**src/rtl/flot_pkg.sv**
```systemverilog
// Package shared by the stage enable sequencer and its testbench.
//  - state_t     : sequencer FSM states (ST_IDLE, ST_RAMP, ST_DONE)
//  - MAX_STAGES  : widest mask that therm() can build
//  - therm()     : MSB-first thermometer mask with n ones across n_stages bits
package flot_pkg;

  typedef enum logic [1:0] {
    ST_IDLE = 2'd0,
    ST_RAMP = 2'd1,
    ST_DONE = 2'd2
  } state_t;

  localparam int unsigned MAX_STAGES = 32;

  // Sets the n most significant bits of the low n_stages bits.
  // n larger than n_stages saturates to all ones.
  function automatic logic [MAX_STAGES-1:0] therm(input int unsigned n,
                                                  input int unsigned n_stages);
    logic [MAX_STAGES-1:0] m;
    m = '0;
    for (int unsigned i = 0; i < MAX_STAGES; i++) begin
      m[i] = (i < n_stages) && ((i + n) >= n_stages);
    end
    return m;
  endfunction

endpackage

```
**src/rtl/stage_enable_sequencer_if.sv**
```systemverilog
// Board-side bundle of the stage enable sequencer.
//  boton  : raw push-button (asynchronous)
//  modo   : 0 = auto (op change triggers), 1 = step (button press triggers)
//  op     : requested configuration code
//  en     : stage enable mask, MSB-first thermometer
//  cambio : one-cycle pulse when en reaches the target
//  busy   : high while ramping
//  err    : one-cycle pulse when an illegal op request is dropped
// master drives the requests, slave (the sequencer) drives the status.
interface stage_enable_sequencer_if #(
  parameter int N_STAGES = 4,
  parameter int OP_W     = $clog2(N_STAGES + 1)
);
  logic                boton;
  logic                modo;
  logic [OP_W-1:0]     op;
  logic [N_STAGES-1:0] en;
  logic                cambio;
  logic                busy;
  logic                err;

  modport master (output boton, modo, op, input en, cambio, busy, err);
  modport slave  (input boton, modo, op, output en, cambio, busy, err);
endinterface

```
**src/rtl/boton_debounce.sv**
```systemverilog
// Push-button synchroniser and debouncer.
//  clk     : system clock
//  rst     : synchronous active-high reset
//  boton_i : raw asynchronous button
//  press_o : one-cycle pulse when the debounced level goes 0 -> 1
// The synchronised level must differ from the accepted level for
// DEBOUNCE_CYC consecutive cycles before it is accepted. Releases are
// accepted the same way but produce no pulse.
module boton_debounce #(
  parameter int SYNC_STAGES  = 2,
  parameter int DEBOUNCE_CYC = 1_000_000
) (
  input  logic clk,
  input  logic rst,
  input  logic boton_i,
  output logic press_o
);

  localparam int CNT_W = (DEBOUNCE_CYC > 1) ? $clog2(DEBOUNCE_CYC) : 1;
  localparam logic [CNT_W-1:0] CNT_LAST = CNT_W'(DEBOUNCE_CYC - 1);

  logic [SYNC_STAGES-1:0] sync_q, sync_d;
  logic                   stable_q, stable_d;
  logic [CNT_W-1:0]       cnt_q, cnt_d;
  logic                   press_q, press_d;
  logic                   sync_s;

  assign sync_s  = sync_q[SYNC_STAGES-1];
  assign press_o = press_q;

  // Next-state: shift the synchroniser and run the stability counter.
  always_comb begin
    sync_d   = {sync_q[SYNC_STAGES-2:0], boton_i};
    stable_d = stable_q;
    cnt_d    = cnt_q;
    press_d  = 1'b0;
    if (sync_s == stable_q) begin
      cnt_d = '0;
    end else if (cnt_q == CNT_LAST) begin
      stable_d = sync_s;
      cnt_d    = '0;
      press_d  = sync_s;
    end else begin
      cnt_d = cnt_q + CNT_W'(1);
    end
  end

  // State registers with synchronous reset.
  always_ff @(posedge clk) begin
    if (rst) begin
      sync_q   <= '0;
      stable_q <= 1'b0;
      cnt_q    <= '0;
      press_q  <= 1'b0;
    end else begin
      sync_q   <= sync_d;
      stable_q <= stable_d;
      cnt_q    <= cnt_d;
      press_q  <= press_d;
    end
  end

endmodule

```
**src/rtl/stage_enable_sequencer.sv**
```systemverilog
// Stage enable sequencer for the floating-point datapath.
//  clk : system clock, rising edge
//  rst : synchronous active-high reset
//  bus : stage_enable_sequencer_if.slave (boton/modo/op in, en/cambio/busy/err out)
// An op code selects an MSB-first thermometer target; en ramps toward it one
// bit every STEP_CYC cycles. Requests come from op changes (modo=0) or from a
// debounced button press (modo=1). All outputs come straight from flops.
module stage_enable_sequencer #(
  parameter int N_STAGES     = 4,
  parameter int OP_W         = $clog2(N_STAGES + 1),
  parameter int STEP_CYC     = 1,
  parameter int SYNC_STAGES  = 2,
  parameter int DEBOUNCE_CYC = 1_000_000
) (
  input logic                    clk,
  input logic                    rst,
  stage_enable_sequencer_if.slave bus
);
  import flot_pkg::*;

  localparam int SC_W = (STEP_CYC > 1) ? $clog2(STEP_CYC) : 1;
  localparam logic [SC_W-1:0] SC_LAST = SC_W'(STEP_CYC - 1);
  localparam logic [OP_W-1:0] OP_OFF  = OP_W'(N_STAGES);

  state_t              state_q, state_d;
  logic [OP_W-1:0]     op_q, op_d;
  logic [N_STAGES-1:0] en_q, en_d;
  logic [N_STAGES-1:0] tgt_q, tgt_d;
  logic [SC_W-1:0]     step_q, step_d;
  logic                cambio_q, cambio_d;
  logic                busy_q, busy_d;
  logic                err_q, err_d;

  logic                press_s;
  logic                req_s;
  logic                legal_s;
  logic                acc_s;
  logic [N_STAGES-1:0] tgt_req_s;
  logic [N_STAGES-1:0] tgt_eff_s;
  logic [N_STAGES-1:0] en_step_s;

  boton_debounce #(
    .SYNC_STAGES  (SYNC_STAGES),
    .DEBOUNCE_CYC (DEBOUNCE_CYC)
  ) u_debounce (
    .clk     (clk),
    .rst     (rst),
    .boton_i (bus.boton),
    .press_o (press_s)
  );

  assign bus.en     = en_q;
  assign bus.cambio = cambio_q;
  assign bus.busy   = busy_q;
  assign bus.err    = err_q;

  // Request decode, target decode and one-step move of the mask.
  always_comb begin
    op_d      = bus.op;
    req_s     = bus.modo ? press_s : (bus.op != op_q);
    legal_s   = (bus.op <= OP_OFF);
    acc_s     = req_s & legal_s;
    if (bus.op < OP_OFF) begin
      tgt_req_s = N_STAGES'(therm(32'(bus.op) + 32'd1, N_STAGES));
    end else begin
      tgt_req_s = '0;
    end
    // A retarget takes effect on the edge it arrives.
    tgt_eff_s = acc_s ? tgt_req_s : tgt_q;
    // en is always a thermometer: more ones reads as a larger number, so a
    // magnitude compare gives the direction. Up shifts a one in at the MSB
    // (sets the highest clear bit); down clears the lowest set bit.
    if (tgt_eff_s > en_q) begin
      en_step_s = {1'b1, en_q[N_STAGES-1:1]};
    end else begin
      en_step_s = en_q & (en_q - N_STAGES'(1));
    end
  end

  // FSM next state and next register values for all outputs.
  always_comb begin
    state_d = state_q;
    en_d    = en_q;
    tgt_d   = tgt_q;
    step_d  = step_q;
    case (state_q)
      // DONE behaves like IDLE so a request on the settle edge is not lost.
      ST_IDLE, ST_DONE: begin
        if (acc_s) begin
          tgt_d  = tgt_req_s;
          step_d = '0;
          if (tgt_req_s == en_q) begin
            state_d = ST_DONE;
          end else begin
            state_d = ST_RAMP;
          end
        end else begin
          state_d = ST_IDLE;
        end
      end
      ST_RAMP: begin
        tgt_d = tgt_eff_s;
        if (tgt_eff_s == en_q) begin
          state_d = ST_DONE;
        end else if (step_q == SC_LAST) begin
          step_d = '0;
          en_d   = en_step_s;
          if (en_step_s == tgt_eff_s) begin
            state_d = ST_DONE;
          end else begin
            state_d = ST_RAMP;
          end
        end else begin
          step_d  = step_q + SC_W'(1);
          state_d = ST_RAMP;
        end
      end
      default: begin
        state_d = ST_IDLE;
      end
    endcase
    cambio_d = (state_d == ST_DONE);
    busy_d   = (state_d == ST_RAMP);
    err_d    = req_s & ~legal_s;
  end

  // State and output registers with synchronous reset.
  always_ff @(posedge clk) begin
    if (rst) begin
      state_q  <= ST_IDLE;
      op_q     <= OP_OFF;
      en_q     <= '0;
      tgt_q    <= '0;
      step_q   <= '0;
      cambio_q <= 1'b0;
      busy_q   <= 1'b0;
      err_q    <= 1'b0;
    end else begin
      state_q  <= state_d;
      op_q     <= op_d;
      en_q     <= en_d;
      tgt_q    <= tgt_d;
      step_q   <= step_d;
      cambio_q <= cambio_d;
      busy_q   <= busy_d;
      err_q    <= err_d;
    end
  end

endmodule
```
**src/flat_wrapper.sv**
```systemverilog
// flat-port wrapper written by rule: the top's interface ports become plain ports
module stage_enable_sequencer_flat import flot_pkg::*;
#(
  parameter int N_STAGES     = 4,
  parameter int OP_W         = $clog2(N_STAGES + 1),
  parameter int STEP_CYC     = 1,
  parameter int SYNC_STAGES  = 2,
  parameter int DEBOUNCE_CYC = 1_000_000
)
  (clk, rst, bus_boton, bus_modo, bus_op, bus_en, bus_cambio, bus_busy, bus_err);
  stage_enable_sequencer_if #(.N_STAGES(N_STAGES), .OP_W(OP_W)) bus_i ();
  input logic clk;
  input logic rst;
  input wire logic [$bits(bus_i.boton)-1:0] bus_boton;
  input wire logic [$bits(bus_i.modo)-1:0] bus_modo;
  input wire logic [$bits(bus_i.op)-1:0] bus_op;
  output wire logic [$bits(bus_i.en)-1:0] bus_en;
  output wire logic [$bits(bus_i.cambio)-1:0] bus_cambio;
  output wire logic [$bits(bus_i.busy)-1:0] bus_busy;
  output wire logic [$bits(bus_i.err)-1:0] bus_err;
  assign bus_i.boton = bus_boton;
  assign bus_i.modo = bus_modo;
  assign bus_i.op = bus_op;
  assign bus_en = bus_i.en;
  assign bus_cambio = bus_i.cambio;
  assign bus_busy = bus_i.busy;
  assign bus_err = bus_i.err;
  stage_enable_sequencer #(.N_STAGES(N_STAGES), .OP_W(OP_W), .STEP_CYC(STEP_CYC), .SYNC_STAGES(SYNC_STAGES), .DEBOUNCE_CYC(DEBOUNCE_CYC)) u_core (.clk(clk), .rst(rst), .bus(bus_i));
endmodule
```
**config.mk**
```make
export PLATFORM = asap7
export DESIGN_NAME = stage_enable_sequencer_flat
export DESIGN_NICKNAME = d
export VERILOG_FILES = /design/src/rtl/flot_pkg.sv /design/src/rtl/stage_enable_sequencer_if.sv /design/src/rtl/boton_debounce.sv /design/src/rtl/stage_enable_sequencer.sv /design/src/flat_wrapper.sv
export SDC_FILE = /design/constraint.sdc
export NUM_CORES = 1
export LEC_CHECK = 0
export BUFFER_PORTS_ARGS = -buffer_cell BUFx2_ASAP7_75t_R
export CORE_MARGIN = 1
export CORE_UTILIZATION = 40
export CORNER = TC
export DETAILED_ROUTE_END_ITERATION = 7
export SLEW_MARGIN = 0
export SYNTH_ARGS = -nofsm -noshare
export SYNTH_HDL_FRONTEND = slang
export SYNTH_SLANG_ARGS = --single-unit
```
**constraint.sdc**
```tcl
# times in ps, capacitances in fF
create_clock -name clk -period 510 [get_ports clk]
set_clock_uncertainty 15 [all_clocks]
set_input_delay 102 -clock clk [delete_from_list [all_inputs] [get_ports clk]]
set_output_delay 102 -clock clk [all_outputs]
set_load 2 [all_outputs]
```
**asap7_excerpts/config.mk**
```make
# From asap7/config.mk (excerpt)
# The design's config.mk overrides what is set with ?=.
export DONT_USE_CELLS          = *x1p*_ASAP7* *xp*_ASAP7*
export DONT_USE_CELLS          += SDF* ICG*
export IO_PLACER_H             ?= M4
export IO_PLACER_V             ?= M5
export MIN_ROUTING_LAYER       ?= M2
export MIN_CLK_ROUTING_LAYER   ?= M4
export MAX_ROUTING_LAYER       ?= M7
```
**asap7_excerpts/tech.lef**
```lef
# From asap7/lef/asap7_tech_1x_201209.lef (excerpt)
LAYER M2
  TYPE ROUTING ;
  DIRECTION HORIZONTAL ;
  WIDTH 0.018 ;
  PITCH 0.045 0.036 ;
END M2
LAYER M3
  TYPE ROUTING ;
  DIRECTION VERTICAL ;
  PITCH 0.036 ;
  WIDTH 0.018 ;
END M3
LAYER M4
  TYPE ROUTING ;
  DIRECTION HORIZONTAL ;
  PITCH 0.048 ;
  WIDTH 0.024 ;
END M4
LAYER M5
  TYPE ROUTING ;
  DIRECTION VERTICAL ;
  PITCH 0.048 ;
  WIDTH 0.024 ;
END M5
LAYER M6
  TYPE ROUTING ;
  DIRECTION HORIZONTAL ;
  PITCH 0.064 ;
  WIDTH 0.032 ;
END M6
LAYER M7
  TYPE ROUTING ;
  DIRECTION VERTICAL ;
  PITCH 0.064 ;
  WIDTH 0.032 ;
  TYPE ROUTING ;
  DIRECTION VERTICAL ;
END M7
# From asap7/lef/asap7sc7p5t_28_R_1x_220121a.lef (excerpt)
SITE asap7sc7p5t
  CLASS CORE ;
  SIZE 0.054 BY 0.270 ;
END asap7sc7p5t
```
**asap7_excerpts/setRC.tcl**
```tcl
# From asap7/setRC.tcl (excerpt)
# kohm/um and fF/um, for estimates until the routed wires are extracted.
set_layer_rc -layer M2 -resistance 4.62311E-02 -capacitance 1.84542E-01
set_layer_rc -layer M3 -resistance 3.63251E-02 -capacitance 1.53955E-01
set_layer_rc -layer M4 -resistance 2.03083E-02 -capacitance 1.89434E-01
set_layer_rc -layer M5 -resistance 1.93005E-02 -capacitance 1.71593E-01
set_layer_rc -layer M6 -resistance 1.18619E-02 -capacitance 1.76146E-01
set_layer_rc -layer M7 -resistance 1.25311E-02 -capacitance 1.47030E-01
set_wire_rc -signal -resistance 3.23151E-02 -capacitance 1.73323E-01
set_wire_rc -clock -resistance 5.13971E-02 -capacitance 1.44549E-01
```
**asap7_excerpts/cells.lib**
```liberty
/* Excerpt of the cell library that the flow read, with its values unchanged. Cells: for some kinds
   of gate, the type with the most instances after synthesis (run 1). It also covers part of the
   worst setup path after synthesis (run 1). Delay tables are given for some arcs of that path.
   Further tables are examples, with their first few index points only. Units and nominal
   conditions, the same in each file, are given once. Everything else is left out. */
/* asap7/lib/NLDM/asap7sc7p5t_INVBUF_RVT_TT_nldm_220122.lib.gz */
library (asap7sc7p5t_INVBUF_RVT_TT_nldm_211120) {
  delay_model : table_lookup;
  capacitive_load_unit (1,ff);
  leakage_power_unit : "1pW";
  time_unit : "1ps";
  voltage_unit : "1V";
  input_threshold_pct_fall : 50;
  input_threshold_pct_rise : 50;
  nom_temperature : 25;
  nom_voltage : 0.7;
  output_threshold_pct_fall : 50;
  output_threshold_pct_rise : 50;
  slew_lower_threshold_pct_fall : 10;
  slew_lower_threshold_pct_rise : 10;
  slew_upper_threshold_pct_fall : 90;
  slew_upper_threshold_pct_rise : 90;
  operating_conditions (PVT_0P7V_25C) {
    process : 1;
    temperature : 25;
    voltage : 0.7;
  }
  lu_table_template (delay_template_7x7_x1) {
    variable_1 : input_net_transition;
    variable_2 : total_output_net_capacitance;
  }
  cell (BUFx2_ASAP7_75t_R) {
    area : 0.0729;
    pin (Y) {
      direction : output;
      function : "A";
      timing () {
        related_pin : "A";
        timing_sense : positive_unate;
        timing_type : combinational;
        cell_rise (delay_template_7x7_x1) {
          index_1 ("5, 10, 20, 40, 80, 160, 320");
          index_2 ("1.44, 2.88, 5.76, 11.52, 23.04, 46.08, 92.16");
          values ( \
            "17.1391, 20.4947, 26.5415, 38.1179, 60.9729, 106.576, 197.685", \
            "18.9382, 22.2233, 28.3809, 39.8884, 62.7182, 108.327, 199.436", \
            "22.2077, 25.515, 31.5351, 43.0399, 65.9169, 111.526, 202.637", \
            "27.6291, 31.04, 37.1229, 48.6769, 71.4952, 117.088, 208.215", \
            "34.9755, 38.488, 44.615, 56.2311, 79.1033, 124.755, 215.846", \
            "44.65, 48.4698, 54.6971, 66.3408, 89.2373, 135.164, 226.117", \
            "56.8816, 61.3067, 67.9985, 79.7046, 102.412, 148.057, 239.265" \
          );
        }
      }
    }
    pin (A) {
      direction : input;
      capacitance : 0.534279;
    }
  }
  cell (INVx1_ASAP7_75t_R) {
    area : 0.04374;
    leakage_power () {
      value : 51.1588;
    }
    pin (Y) {
      direction : output;
      function : "!A";
    }
    pin (A) {
      direction : input;
      capacitance : 0.619928;
    }
  }
}
/* asap7/lib/NLDM/asap7sc7p5t_SEQ_RVT_TT_nldm_220123.lib */
library (asap7sc7p5t_SEQ_RVT_TT_nldm_220123) {
  power_lut_template (passive_power_template_7x1) {
    variable_1 : input_transition_time;
  }
  cell (DFFHQNx1_ASAP7_75t_R) {
    area : 0.2916;
    leakage_power () {
      value : 229.737;
    }
    pin (QN) {
      direction : output;
      function : "IQN";
    }
    pin (CLK) {
      direction : input;
      capacitance : 0.474736;
      internal_power () {
        when : "(!D * !QN)";
        fall_power (passive_power_template_7x1) {
          index_1 ("5, 10");
          values ( \
            "0.573837, 0.570405" \
          );
        }
      }
    }
    pin (D) {
      direction : input;
      capacitance : 0.558822;
    }
    ff (IQN,IQNN) {
      clocked_on : "CLK";
      next_state : "!D";
    }
  }
}
/* asap7/lib/NLDM/asap7sc7p5t_SIMPLE_RVT_TT_nldm_211120.lib.gz */
library (asap7sc7p5t_SIMPLE_RVT_TT_nldm_211120) {
  lu_table_template (delay_template_7x7_x1) {
    variable_1 : input_net_transition;
    variable_2 : total_output_net_capacitance;
  }
  power_lut_template (power_template_7x7_x1) {
    variable_1 : input_transition_time;
    variable_2 : total_output_net_capacitance;
  }
  cell (AND3x1_ASAP7_75t_R) {
    area : 0.08748;
    leakage_power () {
      value : 100.76;
    }
    pin (Y) {
      direction : output;
      function : "(A * B * C)";
    }
    pin (A) {
      direction : input;
      capacitance : 0.589755;
    }
    pin (B) {
      direction : input;
      capacitance : 0.553015;
    }
    pin (C) {
      direction : input;
      capacitance : 0.55229;
    }
  }
  cell (NAND2x1_ASAP7_75t_R) {
    area : 0.08748;
    leakage_power () {
      value : 91.2355;
    }
    pin (Y) {
      direction : output;
      function : "(!A) + (!B)";
      internal_power () {
        related_pin : "B";
        rise_power (power_template_7x7_x1) {
          index_1 ("5, 10, 20");
          index_2 ("0.72, 1.44");
          values ( \
            "0.193895, 0.201608", \
            "0.186267, 0.19231", \
            "0.178721, 0.183319" \
          );
        }
      }
    }
    pin (A) {
      direction : input;
      capacitance : 0.990183;
    }
    pin (B) {
      direction : input;
      capacitance : 0.990331;
    }
  }
  cell (OR5x1_ASAP7_75t_R) {
    area : 0.11664;
    pin (Y) {
      direction : output;
      function : "(A) + (B) + (C) + (D) + (E)";
      timing () {
        related_pin : "B";
        timing_sense : positive_unate;
        timing_type : combinational;
        cell_fall (delay_template_7x7_x1) {
          index_1 ("5, 10, 20, 40, 80, 160, 320");
          index_2 ("0.72, 1.44, 2.88, 5.76, 11.52, 23.04, 46.08");
          values ( \
            "40.2912, 44.8073, 52.0783, 63.9474, 84.4972, 122.653, 197.505", \
            "41.3453, 45.8883, 53.1285, 65.0112, 85.5596, 123.711, 198.561", \
            "43.4673, 48.015, 55.2629, 67.1346, 87.6673, 125.863, 200.691", \
            "47.8563, 52.3407, 59.5825, 71.4489, 92.0036, 130.148, 205.004", \
            "55.5851, 60.2643, 67.7799, 79.8665, 100.514, 138.732, 213.563", \
            "67.1004, 71.9537, 79.4567, 91.8224, 112.855, 151.625, 226.544", \
            "84.306, 89.5504, 97.5761, 110.228, 131.456, 170.203, 245.729" \
          );
        }
      }
    }
    pin (A) {
      direction : input;
      capacitance : 0.516661;
    }
    pin (B) {
      direction : input;
      capacitance : 0.469667;
    }
    pin (C) {
      direction : input;
      capacitance : 0.468006;
    }
    pin (D) {
      direction : input;
      capacitance : 0.468636;
    }
    pin (E) {
      direction : input;
      capacitance : 0.505944;
    }
  }
}
```
# Word-level counts from Yosys, hierarchy flattened
# Index checks and enable logic that the tools add are counted.
# classes
magnitude_cmp	7
muxes	15
addsub	7
n_reduce_logical	9
n_bitwise	8
n_eq_ne	12
# ops
op	n
$ge 32x3->1 const B	4
$add 2x32->32 const A	2
$add 1x32->32 const A	1
$add 20x1->20 const B	1
$eq 20x20->1 const B	1
$mux 4	4
$eq 4x4->1	3
$mux 2	5
$reduce_or 3->1	3
$reduce_and 3->1	2
$not 1->1	5
$add 3x1->4 const B	1
$and 4x4->4	1
$eq 2x1->1 const B	2
$eq 2x2->1 const B	2
$gt 4x4->1	1
$mux 1	4
$pmux 2 s2	1
$sub 4x1->4 const B	1
$le 3x3->1 const B	1
$lt 3x3->1 const B	1
$ne 3x3->1	1
$and 1x1->1	2
$logic_not 2->1	1
8 further kinds	8
# word_totals
word_cells	70
output_inout_bits	7
in_bits	7
register_bits	41

# Logic depth before layout (Yosys ltp)
# Gate-level depths: netlist (run 1).
# depth
ltp_word	13
mapped_depth	10
depth_no_buf	9

# By module
# A second synthesis (run 1) with hierarchy kept.
# unflattened
cells_unflattened	272
area_unflattened_um2	34.350
# modules_own_cells
mod	area_each_um2	seq_area_each_um2	cells_each	n_inst
stage_enable_sequencer	17.773	4.082	151	1
boton_debounce	16.577	6.998	121	1

# Worst setup path before layout (run 1)
# No wires, ideal clock.
# synth_timing
path_type	input -> register
start	input bus_op[1]
end	register u_core.state_q[0]
required_ps	475.3
path_slack_ps	28.7
setup_time_ps	19.7
n_path_buf	1
stages	10
t_arrival_ps	446.6
path_cell_list	BUFx2 > XNOR2x2 > OR5x1 > OA211x2 > XNOR2x2 > OR3x1 > OA211x2 > AO21x1 > XOR2x2 > OA31x2
# synth_between
elab_chain_len	12
word_cells_on_any_way	26
cone_classes	add/sub: 4; order compare: 7; eq/ne: 4; mux: 10; bitwise: 1
# synth_rtl
item	line	source
start, declared	flat_wrapper.sv:16	input wire logic [$bits(bus_i.op)-1:0] bus_op;
$add 3x1->4	stage_enable_sequencer.sv:64	tgt_req_s = N_STAGES'(therm(32'(bus.op) + 32'd1, N_STAGES));
$add 1x32->32 / $add 2x32->32 (equally long branches)	flot_pkg.sv:22	m[i] = (i < n_stages) && ((i + n) >= n_stages);
$ge 32x3->1	flot_pkg.sv:22	
$mux 4	stage_enable_sequencer.sv:63	if (bus.op < OP_OFF) begin
$mux 4	-	
$gt 4x4->1	stage_enable_sequencer.sv:73	if (tgt_eff_s > en_q) begin
$mux 4	stage_enable_sequencer.sv:73	
$eq 4x4->1	stage_enable_sequencer.sv:108	if (en_step_s == tgt_eff_s) begin
$mux 2	stage_enable_sequencer.sv:108	
$mux 2	stage_enable_sequencer.sv:105	end else if (step_q == SC_LAST) begin
$mux 2	stage_enable_sequencer.sv:103	if (tgt_eff_s == en_q) begin
$pmux 2 s2 *	stage_enable_sequencer.sv:86	case (state_q)
end signal, assigned	stage_enable_sequencer.sv:139	state_q <= state_d;
end, declared	stage_enable_sequencer.sv:25	state_t state_q, state_d;
# Mark *: on every way between the ends. The rest lies on a longest branch, timed or not.
# A chain may end at the register's enable or synchronous reset.

# Worst setup path in the final report (run 1)
# layout_timing
start	register u_core.u_debounce.cnt_q[1]
end	register u_core.u_debounce.cnt_q[19]
# layout_between
elab_chain_len	2
word_cells_on_any_way	3
cone_classes	add/sub: 1; eq/ne: 1; reduce/logical: 1
# layout_rtl
item	line	source
start, declared	boton_debounce.sv:24	logic [CNT_W-1:0] cnt_q, cnt_d;
start signal, assigned	boton_debounce.sv:58	cnt_q <= cnt_d;
parallel branches: the longest is 2 deep, another holds $add 20x1->20	-	
# Several ways; the timed one is not identified.

# Cells and area after synthesis (run 1), for the excerpt's cell types
# synth_cell_usage
cell_type	n	area_um2
DFFHQNx1	38	11.081
INVx1	24	1.050
NAND2x1	23	2.012
AND3x1	22	1.925
BUFx2	8	0.583
OR5x1	3	0.350
types not in the excerpt (23)	125	13.895
total	243	30.895

# Worst setup path after synthesis (run 1), arc by arc
# No wires, ideal clock.
# synth_path_start
path_type	input -> register
input_arrival_ps	102.0
# synth_path_arcs
cell_type	pins	edges	in_slew_ps	fanout	load_cap_fF	arc_delay_ps	out_arrival_ps
BUFx2	A -> Y	rise -> rise	0.0	8	6.19	25.6	127.6
XNOR2x2	B -> Y	rise -> fall	30.7	2	1.06	39.4	167.0
OR5x1	B -> Y	fall -> fall	10.9	1	0.39	39.4	206.4
OA211x2	B -> Y	fall -> fall	13.7	4	3.25	42.9	249.3
XNOR2x2	B -> Y	fall -> fall	21.7	1	0.55	28.0	277.3
OR3x1	C -> Y	fall -> fall	9.2	5	3.20	39.6	316.9
OA211x2	A1 -> Y	fall -> fall	28.1	1	0.57	34.9	351.8
AO21x1	B -> Y	fall -> fall	12.6	3	2.79	30.7	382.5
XOR2x2	B -> Y	fall -> rise	23.7	1	0.87	37.3	419.8
OA31x2	A1 -> Y	rise -> rise	10.5	1	0.56	26.8	446.6
# synth_path_end
t_arrival_ps	446.6
required_ps	475.3
path_slack_ps	28.7

==> results summary, run 1 <==
Signal routing reaches up to M5. The count of nets left with antenna violations once routing finished came out at 0. The number of endpoints with negative hold slack in the final report is 0. Sorting the synthesized cells by area gives the leading types as DFFHQNx1 (36%), NAND2x1 (6.5%), AND3x1 (6.2%). The most critical setup path has its endpoint at u_core.u_debounce.cnt_q[19]$_SDFF_PP0_. The count of hold-fix buffers inserted at cts came out at 0. The delay of the slowest cell on the worst path came out at a little over 70 ps. Global routing used ~5.8% of the available tracks. The average wire length per cell after detail routing came out at 1.62 µm.

For this run, design rule violations remaining after detail routing come to 0. The startpoint of the most critical setup path is u_core.u_debounce.cnt_q[1]$_SDFF_PP0_. The path class of the tightest hold or removal check is reg -> reg.

Measured along the y axis, the die boundary spans approximately 11 µm. The power share of the clock group is 33.2%. The average vias per placed instance is roughly 6.5. Setup repair after global routing left no endpoint under its margin. In this run the critical register-to-register path is captured at u_core.u_debounce.cnt_q[19]$_SDFF_PP0_.

Setup violations remaining at the end of the flow were counted as 0. The tightest slew margin relative to the limit is between 50% and 60%. In this run the deepest clock path goes through 2 buffers. The worst flop-to-flop path startpoint is u_core.u_debounce.cnt_q[1]$_SDFF_PP0_. The required time of the worst setup path came out at around 540 ps. The pre-CTS worst setup slack is about 15 ps.

The post-synthesis to final-layout area growth came out at 11.7%. The maximum ir drop on the vdd rail came out at about 1.5 mV. The largest area contributor in the synthesized netlist is DFFHQNx1. The fraction of post-synthesis cell area in the top cell type by area came out at 35.9%. The total routed wirelength is between 500 and 600 µm. The number of search-and-repair iterations in the first detailed-routing pass is 3. The pin count of the biggest net entering global routing came out at 20.

The total power density per cell area came out at 6420 nW/µm². The number of diodes is 0. For this run, the number of standard cells in the final layout without fillers is between 300 and 400.

TritonCTS built the clock tree. The I/O pin count is 14. The first routing iteration left 29 violations. The number of cells on the worst reg-to-reg path came out at 9. The overall power came out at between 200 and 250 µW.

The transition time at the pin with the least slew margin came out at 132 ps. The total leakage power came out at approximately 0.03 µW. The total number of vias came out at between 2k and 2.5k. The post-CTS setup buffer count came out at 0. After legalization and detailed placement, the total HPWL measured ~380 µm. The area of the mapped netlist is a little over 30 µm².

Once the clock tree was built, the resizer swapped 0 gates to a different size. The most numerous cell type found on the critical path is OR3x1. The flow ran to the end, and the final reports show no timing, DRC or antenna violations. The number of global-route vias before repair is approximately 1.9k. The cell-internal power is about 160 µW. The final layout net count is ~270.

The tree built by TritonCTS fans out to 38 sinks. The die covers between 100 and 150 µm². The reported net switching power came out at 62.7 µW. The setup path with the least slack is of type reg -> reg. When the netlist entered floorplanning its net count stood at 250.

The highest achievable clock rate is 2120 MHz. The placed cell area is 33.4 µm². STA classifies the critical path endpoint as a register. The count of mapped cells out of synthesis came out at 243. The post-synthesis cell type count came out at 29. After clock tree synthesis, the clock-pin slew on the worst setup and hold paths is ~39 ps. The post-route worst setup slack came out at just under 40 ps.

The mean instance size in the synthesized netlist is 0.127 µm². The synthesized design contains 38 register bits. Setup slack on the worst reg-to-reg path comes out at 39 ps.

The combinational share of power came out at 23.3%. For this run the aggregate overflow at the end of global routing stands at 0. For this run, the number of Yosys warnings is 1. The proportion of layout cells with a drive suffix above 1 came out at about a third.

The share of the yosys chip area belonging to registers came out at between 30% and 40%. CTS placed an instance of BUFx2 at the clock tree root. In the final timing run, aggregate negative setup slack is 0 ps. The sequential power share came out at 43.4%. At the end of routability-driven placement, the weighted congestion stood at 0.581. The switching share of power came out at between 20% and 30%.

The M4 layer wire length in the routed design is 28 µm. Clock latency on the worst-skew pair, taken at its later pin, is 56 ps. The count of placed standard cells including taps is 315.

The depth of the CTS H-tree came out at 2. The total area inside the core boundary comes to 75.6 µm². The time the worst path needs with I/O delays and setup came out at between 400 and 500 ps.

The starting utilization of the core area came out at 40.9%. The final number of max-transition violations came out at 0. The data arrival time of the critical path came out at between 500 and 600 ps.

The count of max-cap constraint violations came out at 0. The sum of M3 wire segment lengths after detailed routing came out at 255 µm. The top fanout value on the critical path is 5.

The count of buffers from port buffering is 13. The final period utilization came out at between 90 and 100%. The detailed router put a total of ~230 µm of wire on M2.

The wire length of the first global-routing pass is roughly 840 µm. The highest-delay cell along the critical path is DFFHQNx1. Counting the buffers created by CTS gives 5.

After routing the design area is approximately 35 µm². Walking the worst path, the cells encountered are OR5x1 > OR4x1 > OR3x1 > OR4x1 > OR3x1 > OR3x1 > OR3x1 > XNOR2x1 > AND2x2. The floorplan step set the die width to approximately 11 µm. The startpoint class of the critical path is a register. The number of placement rows is 32.
-- cell families after synthesis --
family          Yosys count  share of synthesized area, %
buf+inv                  32                          5.29
compound gates           42                          16.0
xor+xnor                 16                          8.35
simple gates            113                          33.6
flops                    38                          35.9
fa+ha+maj                 2                         0.849
-- cells in the mapped netlist --
cell type and count:
AO21x1 10, OR4x1 8, NAND3x1 1, AND3x1 22, OAI21x1 4, AOI21x1 2, AND4x1 6, OR3x1 15
AND2x2 13, OA211x2 10, NOR2x1 8, OA22x2 1, BUFx2 8, XNOR2x1 1, XOR2x2 6, INVx1 24
AO31x2 1, AOI211x1 2, OAI22x1 2, MAJx2 2, OA21x2 8, NOR3x1 2, OA31x2 1, NAND2x1 23
DFFHQNx1 38, OR2x2 12, AOI22x1 1, OR5x1 3, XNOR2x2 9
-- metal layers --
layer / vias up / track usage, %
M5: 0 / 1.52
M1: 863 / -
M7: - / 0
M3: 75 / 11.5
M2: 1132 / 13.3
M6: 0 / 0
M4: 15 / 1.71
-- cells in the final DEF, fill, tap and decap left out, types with 2 or more instances in the layout --
master	n
INVx1	24
OR3x1	15
BUFx3	3
NOR2x1	8
OR4x1	8
AND3x1	22
NOR3x1	2
OA211x2	10
DFFHQNx1	38
MAJx2	2
OAI22x1	2
AND4x1	6
AOI211x1	2
AO21x1	10
OA21x2	8
BUFx2	18
XOR2x2	6
OAI21x1	4
AND2x2	13
AOI21x1	2
OR5x1	3
XNOR2x2	9
NAND2x1	23
OR2x2	12
-- layout make-up --
type                    count  area (µm²)
clock buffers               8        1.12
fillers                   375        41.1
inverters                  24        1.05
multi-input cells         173        18.2
flip-flops and latches     38        11.1
well taps                  64        1.87
repair buffers             16        1.21
-- power by group through the flow --
stage / Combinational, µW / Clock (µW) / Sequential (µW)
final: 51.6 / 73.6 / 96.2
after global placement: 51.6 / 0 / 100
after CTS: 51.5 / 74.1 / 96.2
after detailed placement: 51.4 / 0 / 100
after global routing: 53.9 / 77.3 / 96.5
after floorplan: 46.5 / 0 / 98.5
-- worst min-delay path by stage --
| stage | end | slack (ps) | from | cells after the start |
|---|---|---|---|---|
| 2_1_floorplan | u_core.u_debounce.sync_q[1]$_SDFF_PP0_ | 34 | u_core.u_debounce.sync_q[0]$_SDFF_PP0_ | 1 |
| 3_3_place_gp | u_core.u_debounce.sync_q[1]$_SDFF_PP0_ | 34 | u_core.u_debounce.sync_q[0]$_SDFF_PP0_ | 1 |
| 3_5_place_dp | u_core.u_debounce.sync_q[1]$_SDFF_PP0_ | 35 | u_core.u_debounce.sync_q[0]$_SDFF_PP0_ | 1 |
| 4_1_cts | u_core.u_debounce.sync_q[1]$_SDFF_PP0_ | 34 | u_core.u_debounce.sync_q[0]$_SDFF_PP0_ | 1 |
| 5_1_grt | u_core.u_debounce.sync_q[1]$_SDFF_PP0_ | 35 | u_core.u_debounce.sync_q[0]$_SDFF_PP0_ | 1 |
| 6_report | u_core.u_debounce.sync_q[1]$_SDFF_PP0_ | 34 | u_core.u_debounce.sync_q[0]$_SDFF_PP0_ | 1 |
-- state kept, by name, summed over array words and instances, names as in the netlist --
| name | flops |
|---|---|
| u_core.bus.cambio | 1 |
| u_core.bus.en | 4 |
| u_core.u_debounce.stable_q | 1 |
| u_core.u_debounce.press_o | 1 |
| u_core.op_q | 3 |
| u_core.state_q | 1 |
| u_core.tgt_q | 4 |
| u_core.u_debounce.cnt_q | 20 |
| u_core.u_debounce.sync_q | 2 |
| u_core.bus.err | 1 |
-- stage by stage --
step                      hold WS (ps)  util [%]
after global routing              35.3      45.7
after CTS                         33.8      45.7
after global placement            34.3      44.2
final                             33.9      45.7
after detailed placement          34.6      44.2
after floorplan                   33.9         -
-- critical path: cells and delay by family, from the launching register on --
family / cells / cell delay, ps
XOR/XNOR: 1 / 14
flip-flops: 1 / 72
AND/OR/NAND/NOR: 8 / 357
No activity file was read; power rests on OpenSTA's default activity.
==> run 2: changes to the inputs <==
- CORE_ASPECT_RATIO: default -> 1.1
==> run 2 against run 1 <==
Final area is 1.3% lower. Sequential power about the same. Fmax rose by 0.52%. Highest routed layer unchanged. Largest power group unchanged.
==> results summary, run 2 (synthesized netlist as in run 1, its figures left out) <==
The worst flop-to-flop path startpoint is u_core.u_debounce.cnt_q[0]$_SDFF_PP0_ (was u_core.u_debounce.cnt_q[1]$_SDFF_PP0_). The count of filler cells inserted in the layout came to 382 (was 375). The number of cells on the worst reg-to-reg path came to 9 (unchanged). The antenna violation net count after detailed routing came out at 0 (unchanged). The count of buffers from port buffering is 13 (unchanged).

The global routing M3 resource utilization is 12.9% (was 11.5%). The horizontal die dimension is 10.4 µm (was 10.8 µm). The starting utilization of the core area came out at 41.7% (was 40.9%).

The total routed wirelength came out at 525 µm (was 523 µm). The start-to-end type of the worst setup path is reg -> reg (unchanged). The number of flip-flops under the largest register name came out at 20 (unchanged). The average vias per placed instance came out at 6.35 (was 6.46).

The M4 layer wire length in the routed design is 23 µm (was 28 µm). The number of instances resized during post-cts repair is 0 (unchanged). The residual overflow from global routing came out at 0 (unchanged). The area taken by flip-flops and latches is 11.1 µm² (unchanged).

The number of global-route vias before repair is 2017 (was 1895). The number of buffers inserted during clock tree synthesis is 5 (unchanged). The die height came out at 11.2 µm (was 10.8 µm). The area taken by multi-input logic gates came out at 18.2 µm² (unchanged). The total leakage power came to 0.0289 µW (was 0.0298 µW). The highest achievable clock rate is 2140 MHz (was 2120 MHz). The summed negative setup slack over all endpoints is 0 ps (unchanged). The final number of max-transition violations came out at 0 (unchanged). The clock tree from TritonCTS is done (unchanged). The data arrival time of the critical path came out at 495 ps (was 501 ps). The pre-CTS worst setup slack came to 15.1 ps (was 15.0 ps). The startpoint class of the critical path is a register (unchanged). The maximum clock path buffer count came out at 2 (unchanged).

The pin count of the biggest net entering global routing is 20 (unchanged). The worst setup slack for register-to-register paths is 42 ps (was 39 ps). The I/O pin count came out at 14 (unchanged).

The proportion of layout cells with a drive suffix above 1 is 33.3% (was 33.6%). The number of placement rows is 33 (was 32). The type of the most critical hold path is reg -> reg (unchanged).

The global routing M2 resource utilization is 12.0% (was 13.3%). Run status: completed (unchanged). The total number of vias is 2058 (was 2085). The endpoint kind of the worst setup timing path was a register (unchanged). The end point of the most critical hold path is u_core.u_debounce.sync_q[1]$_SDFF_PP0_ (unchanged).

The global router's overall resource usage is 5.78% (was 5.76%). The top fanout value on the critical path is 5 (unchanged). The total routed wire length on the M2 layer is 210 µm (was 228 µm). The placeable core region is 74.1 µm² (was 75.6 µm²). The final layout net count is 264 (was 265).

The clock latency of the later-clocked register in the worst-skew pair is 54 ps (was 56 ps). The total number of clock tree sinks came out at 38 (unchanged). The required time of the worst setup path is 537 ps (was 540 ps). The detailed-placement wirelength estimate was 400 µm (was 382 µm). The clock transition time at the flip-flop clock pins of the worst setup and hold paths came out at 36 ps (was 39 ps). The clock root buffer master is BUFx2 (unchanged).

The M4 demand-to-capacity share in global routing is 1.54% (was 1.71%). The most utilized layer in the global route result is M3 (was M2). The end of the worst register-to-register path was u_core.u_debounce.cnt_q[19]$_SDFF_PP0_ (unchanged). The placer's final routability congestion estimate is 0.559 (was 0.581). The wire length of the first global-routing pass is 891 µm (was 843 µm).

The count of max-cap constraint violations is 0 (unchanged). The beginning of the worst hold path was u_core.u_debounce.sync_q[0]$_SDFF_PP0_ (unchanged). RSZ-0062 raised after global routing: no (unchanged). The DRC violation count after routing was 0 (unchanged).

The leading cell type in the layout, fill and taps excluded was DFFHQNx1 (unchanged). The final period utilization is 91.8% (was 92.3%). The maximum ir drop on the vdd rail is 1.14 mV (was 1.47 mV). The total power density per cell area is 5810 nW/µm² (was 6420 nW/µm²). The time the worst path needs with I/O delays and setup is 468 ps (was 471 ps). The number of cells on the worst hold path came out at 1 (unchanged).

Commonest cells after routing, fill and taps aside: DFFHQNx1 (38), INVx1 (24), NAND2x1 (23) (unchanged). The post-CTS setup buffer count is 0 (unchanged). The number of diodes is 0 (unchanged). The overall power is 198 µW (was 221 µW). The number of search-and-repair iterations in the first detailed-routing pass is 3 (unchanged). The transition time at the pin with the least slew margin is 133 ps (was 132 ps). The number of setup violations in the final report came to 0 (unchanged). The sum of M3 wire segment lengths after detailed routing came out at 280 µm (was 255 µm). The depth of the CTS H-tree came out at 2 (unchanged). The tightest slew margin relative to the limit is 58.5% (was 58.7%).

The register name with the most flops was u_core.u_debounce.cnt_q (unchanged). The post-route worst setup slack was 41.7 ps (was 39.2 ps). The number of endpoints with negative hold slack in the final report came out at 0 (unchanged). The post-synthesis to final-layout area growth is 10.3% (was 11.7%). The iteration-0 DRC count of the detailed router came out at 56 (was 29). The count of hold-fix buffers inserted at cts was 0 (unchanged). The total die area is 116 µm² (about the same). The average wire length per cell after detail routing was 1.62 µm (about the same).
## run 2: changes by cell type in the layout (fill, tap and decap cells not counted), sizes merged
cell and delta:
BUF -1
## run 2: worst max path at each step
stage	from	end	slack, ps
6_report	u_core.u_debounce.cnt_q[0]$_SDFF_PP0_	u_core.u_debounce.cnt_q[19]$_SDFF_PP0_	42
5_1_grt	u_core.u_debounce.cnt_q[0]$_SDFF_PP0_	u_core.u_debounce.cnt_q[19]$_SDFF_PP0_	25
3_3_place_gp	bus_op[1]	u_core.state_q[0]$_SDFF_PP0_	18
4_1_cts	u_core.u_debounce.cnt_q[0]$_SDFF_PP0_	u_core.u_debounce.cnt_q[19]$_SDFF_PP0_	39
2_1_floorplan	bus_op[1]	u_core.state_q[0]$_SDFF_PP0_	29
3_5_place_dp	bus_op[1]	u_core.bus.en[1]$_SDFFE_PP0P_	15
## run 2: layout make-up
cell class	instances	area share, %
Multi-Input combinational cell	173	53.4
Tap cell	66	5.65
Sequential cell	38	32.5
Timing Repair Buffer	15	3.29
Inverter	24	3.08
Clock buffer	8	2.10
## run 2: power by group
group	internal (µW)	total (µW)	switching, µW
combinational	25.9	51.6	25.6
sequential	91.8	96.4	4.62
clock	20.6	50.2	29.5
## run 2: through the flow
| step | hold slack (ps) | area [µm²] | util, % | cells |
|---|---|---|---|---|
| after CTS | 29.9 | 34.1 | 46.0 | 324 |
| after global placement | 34.3 | 33.4 | 45.0 | 316 |
| final | 28.0 | 34.1 | 46.0 | 324 |
| after global routing | 32.0 | 34.1 | 46.0 | 324 |
| after detailed placement | 34.8 | 33.4 | 45.0 | 316 |
| after floorplan | 33.9 | 30.9 | - | 243 |
## run 2: worst max-delay path, cell delays in order, from the launching register on
cell	delay [ps]
DFFHQNx1	73
OR5x1	59
OR4x1	53
OR3x1	44
OR4x1	52
OR3x1	43
OR3x1	42
OR3x1	39
XNOR2x1	14
AND2x2	21
## run 2: per-layer routing
layer	up-vias	part of all wire, %
M3	74	53
M2	1108	40
M4	15	4.4
M5	0	2.1
M1	861	-
M6	0	0
M7	-	0
==> run 3: changes to the inputs <==
- CTS_BUF_LIST: default -> BUFx4_ASAP7_75t_R
==> run 3 against run 2 <==
Sequential share of layout area barely moved. Register-to-register slack improved by 2 ps. Worst hold slack improved by 3.7 ps. Non-clock buffer count did not move. Sequential power barely moved. Count of clock-buffer cells in the layout fell by 3. Die area did not move. Combinational power barely moved. Utilization barely moved. Critical endpoint unchanged. Largest cell class unchanged. Largest power group unchanged. Highest routed layer unchanged.
==> results summary, run 3 (synthesized netlist as in run 1, its figures left out) <==
Run status: completed (unchanged). The leading cell type in the layout, fill and taps excluded is DFFHQNx1 (unchanged). The placed cell area is 33.4 µm² (unchanged).

The tightest slew margin relative to the limit is 57.9% (was 58.5%). The final core area utilization came out at 45.9% (was 46.0%). The proportion of layout cells with a drive suffix above 1 was 33.3% (unchanged).

The clock root buffer master is BUFx4 (was BUFx2). The final number of max-transition violations came out at 0 (unchanged). The placer's final routability congestion estimate came out at 0.559 (unchanged). The dominant delay contributor by cell family on the critical path is simple AND/OR/NAND/NOR gates (unchanged).

The number of cells on the worst reg-to-reg path came out at 9 (unchanged). The count of buffer and inverter cells on the critical path is 0 (unchanged). The total routed wirelength is 526 µm (was 525 µm).

The number of global-route vias before repair came out at 2014 (was 2017). The number of flip-flops under the largest register name came out at 20 (unchanged). The post-synthesis to final-layout area growth is 10.2% (was 10.3%).

The pin count of the biggest net entering global routing is 20 (unchanged). The clock transition time at the flip-flop clock pins of the worst setup and hold paths came out at 23 ps (was 36 ps). The total number of vias is 2049 (was 2058). The total die area is 116 µm² (unchanged). The residual overflow from global routing came out at 0 (unchanged). The time the worst path needs with I/O delays and setup came to 467 ps (was 468 ps). The final period utilization is 91.5% (was 91.8%). The total power density per cell area is 5800 nW/µm² (was 5810 nW/µm²). The sum of M3 wire segment lengths after detailed routing is 280 µm (unchanged). The detailed-placement wirelength estimate was 400 µm (unchanged). The summed negative setup slack over all endpoints came out at 0 ps (unchanged). The final instance area is 34.0 µm² (was 34.1 µm²). Commonest cells after routing, fill and taps aside: DFFHQNx1 (38), INVx1 (24), NAND2x1 (23) (unchanged).

The startpoint of the most critical setup path was u_core.u_debounce.cnt_q[0]$_SDFF_PP0_ (unchanged). The die height is 11.2 µm (unchanged). The transition time at the pin with the least slew margin is 135 ps (was 133 ps).

The number of diodes is 0 (unchanged). The number of setup violations in the final report came out at 0 (unchanged). The average wire length per cell after detail routing came out at 1.62 µm (about the same). The number of endpoints with negative hold slack in the final report came to 0 (unchanged). The endpoint kind of the worst setup timing path is a register (unchanged). The average vias per placed instance came out at 6.32 (was 6.35). The beginning of the worst hold path is u_core.u_debounce.sync_q[0]$_SDFF_PP0_ (unchanged). The wire length of the first global-routing pass is 891 µm (unchanged).

The timing endpoint of the critical path is u_core.u_debounce.cnt_q[19]$_SDFF_PP0_ (unchanged). The global router's overall resource usage was 5.77% (was 5.78%). The depth of the CTS H-tree came out at 2 (unchanged).

The number of buffers inserted during clock tree synthesis is 5 (unchanged). The total number of clock tree sinks was 38 (unchanged). The highest achievable clock rate came out at 2140 MHz (about the same). The maximum ir drop on the vdd rail is 1.61 mV (was 1.14 mV). The required time of the worst setup path is 547 ps (was 537 ps). The count of buffers from port buffering is 13 (unchanged).

The post-CTS setup buffer count came out at 0 (unchanged). The number of placement rows was 33 (unchanged). The most used cell along the critical path is OR3x1 (unchanged). The placeable core region is 74.1 µm² (unchanged).

The critical path depth in cells came to 9 (unchanged). The final layout net count is 264 (unchanged). The end of the worst register-to-register path is u_core.u_debounce.cnt_q[19]$_SDFF_PP0_ (unchanged). The top fanout value on the critical path came out at 5 (unchanged). Crit path cell chain: OR5x1 > OR4x1 > OR3x1 > OR4x1 > OR3x1 > OR3x1 > OR3x1 > XNOR2x1 > AND2x2 (unchanged). The count of filler cells inserted in the layout came out at 385 (was 382).

The startpoint class of the critical path is a register (unchanged). The total leakage power was 0.0289 µW (unchanged). The count of hold-fix buffers inserted at cts came out at 0 (unchanged). The starting utilization of the core area is 41.7% (unchanged). The number of search-and-repair iterations in the first detailed-routing pass came out at 3 (unchanged). The type of the most critical hold path is reg -> reg (unchanged). The I/O pin count came to 14 (unchanged). The DRC violation count after routing came to 0 (unchanged). The horizontal die dimension came out at 10.4 µm (unchanged). The register name with the most flops is u_core.u_debounce.cnt_q (unchanged). The worst setup slack for register-to-register paths came out at 43 ps (was 42 ps).

The total routed wire length on the M2 layer came out at 214 µm (was 210 µm). The worst flop-to-flop path startpoint was u_core.u_debounce.cnt_q[0]$_SDFF_PP0_ (unchanged). The clock latency of the later-clocked register in the worst-skew pair is 56 ps (was 54 ps). The maximum clock path buffer count is 2 (unchanged).

The highest-delay cell along the critical path is DFFHQNx1 (unchanged). The count of max-cap constraint violations came out at 0 (unchanged). The antenna violation net count after detailed routing came out at 0 (unchanged).

The iteration-0 DRC count of the detailed router is 46 (was 56). RSZ-0062 raised after global routing: no (unchanged). The data arrival time of the critical path came out at 504 ps (was 495 ps). The delay of the slowest cell on the worst path came out at 70 ps (was 73 ps). The number of instances resized during post-cts repair was 0 (unchanged). The start-to-end type of the worst setup path is reg -> reg (unchanged). The clock tree from TritonCTS is done (unchanged). The M4 layer wire length in the routed design came out at 20 µm (was 23 µm).
run 3: how the worst min path moves through the flow:
stage | end | slack [ps] | cells past startpoint
finish | u_core.u_debounce.sync_q[1]$_SDFF_PP0_ | 32 | 1
global route | u_core.u_debounce.sync_q[1]$_SDFF_PP0_ | 35 | 1
CTS | u_core.u_debounce.sync_q[1]$_SDFF_PP0_ | 33 | 1
detailed placement | u_core.u_debounce.sync_q[1]$_SDFF_PP0_ | 35 | 1
global placement | u_core.u_debounce.sync_q[1]$_SDFF_PP0_ | 34 | 1
floorplan | u_core.u_debounce.sync_q[1]$_SDFF_PP0_ | 34 | 1
run 3: per-layer routing:
metal  up-vias  GRT usage, %  part of all wire (%)
M7           -             0                     0
M3          62          12.9                    53
M1         861             -                     -
M6           0             0                     0
M2        1113          12.0                    41
M5           0          1.24                   1.9
M4          13          1.54                   3.8
run 3: cell type report:
class | count | area (µm²) | share of cell area (%)
Timing Repair Buffer | 15 | 1.12 | 3.30
Multi-Input combinational cell | 173 | 18.2 | 53.4
Sequential cell | 38 | 11.1 | 32.5
Clock buffer | 5 | 0.510 | 1.50
Inverter | 24 | 1.05 | 3.08
Tap cell | 66 | 1.92 | 5.65
Clock inverter | 3 | 0.175 | 0.514
run 3: metrics by stage:
step                power [µW]  setup WS, ps  cells  hold WS [ps]
global route               203          29.5    324          35.0
detailed placement         152          15.1    316          34.8
CTS                        199          42.2    324          32.8
floorplan                  145          28.7    243          33.9
global placement           152          17.7    316          34.3
finish                     198          43.4    324          31.7
run 3: power by group:
group | switching, µW | internal [µW] | total, µW
Clock | 30.1 | 19.3 | 49.4
Combinational | 25.6 | 25.9 | 51.5
Sequential | 4.63 | 92.0 | 96.6
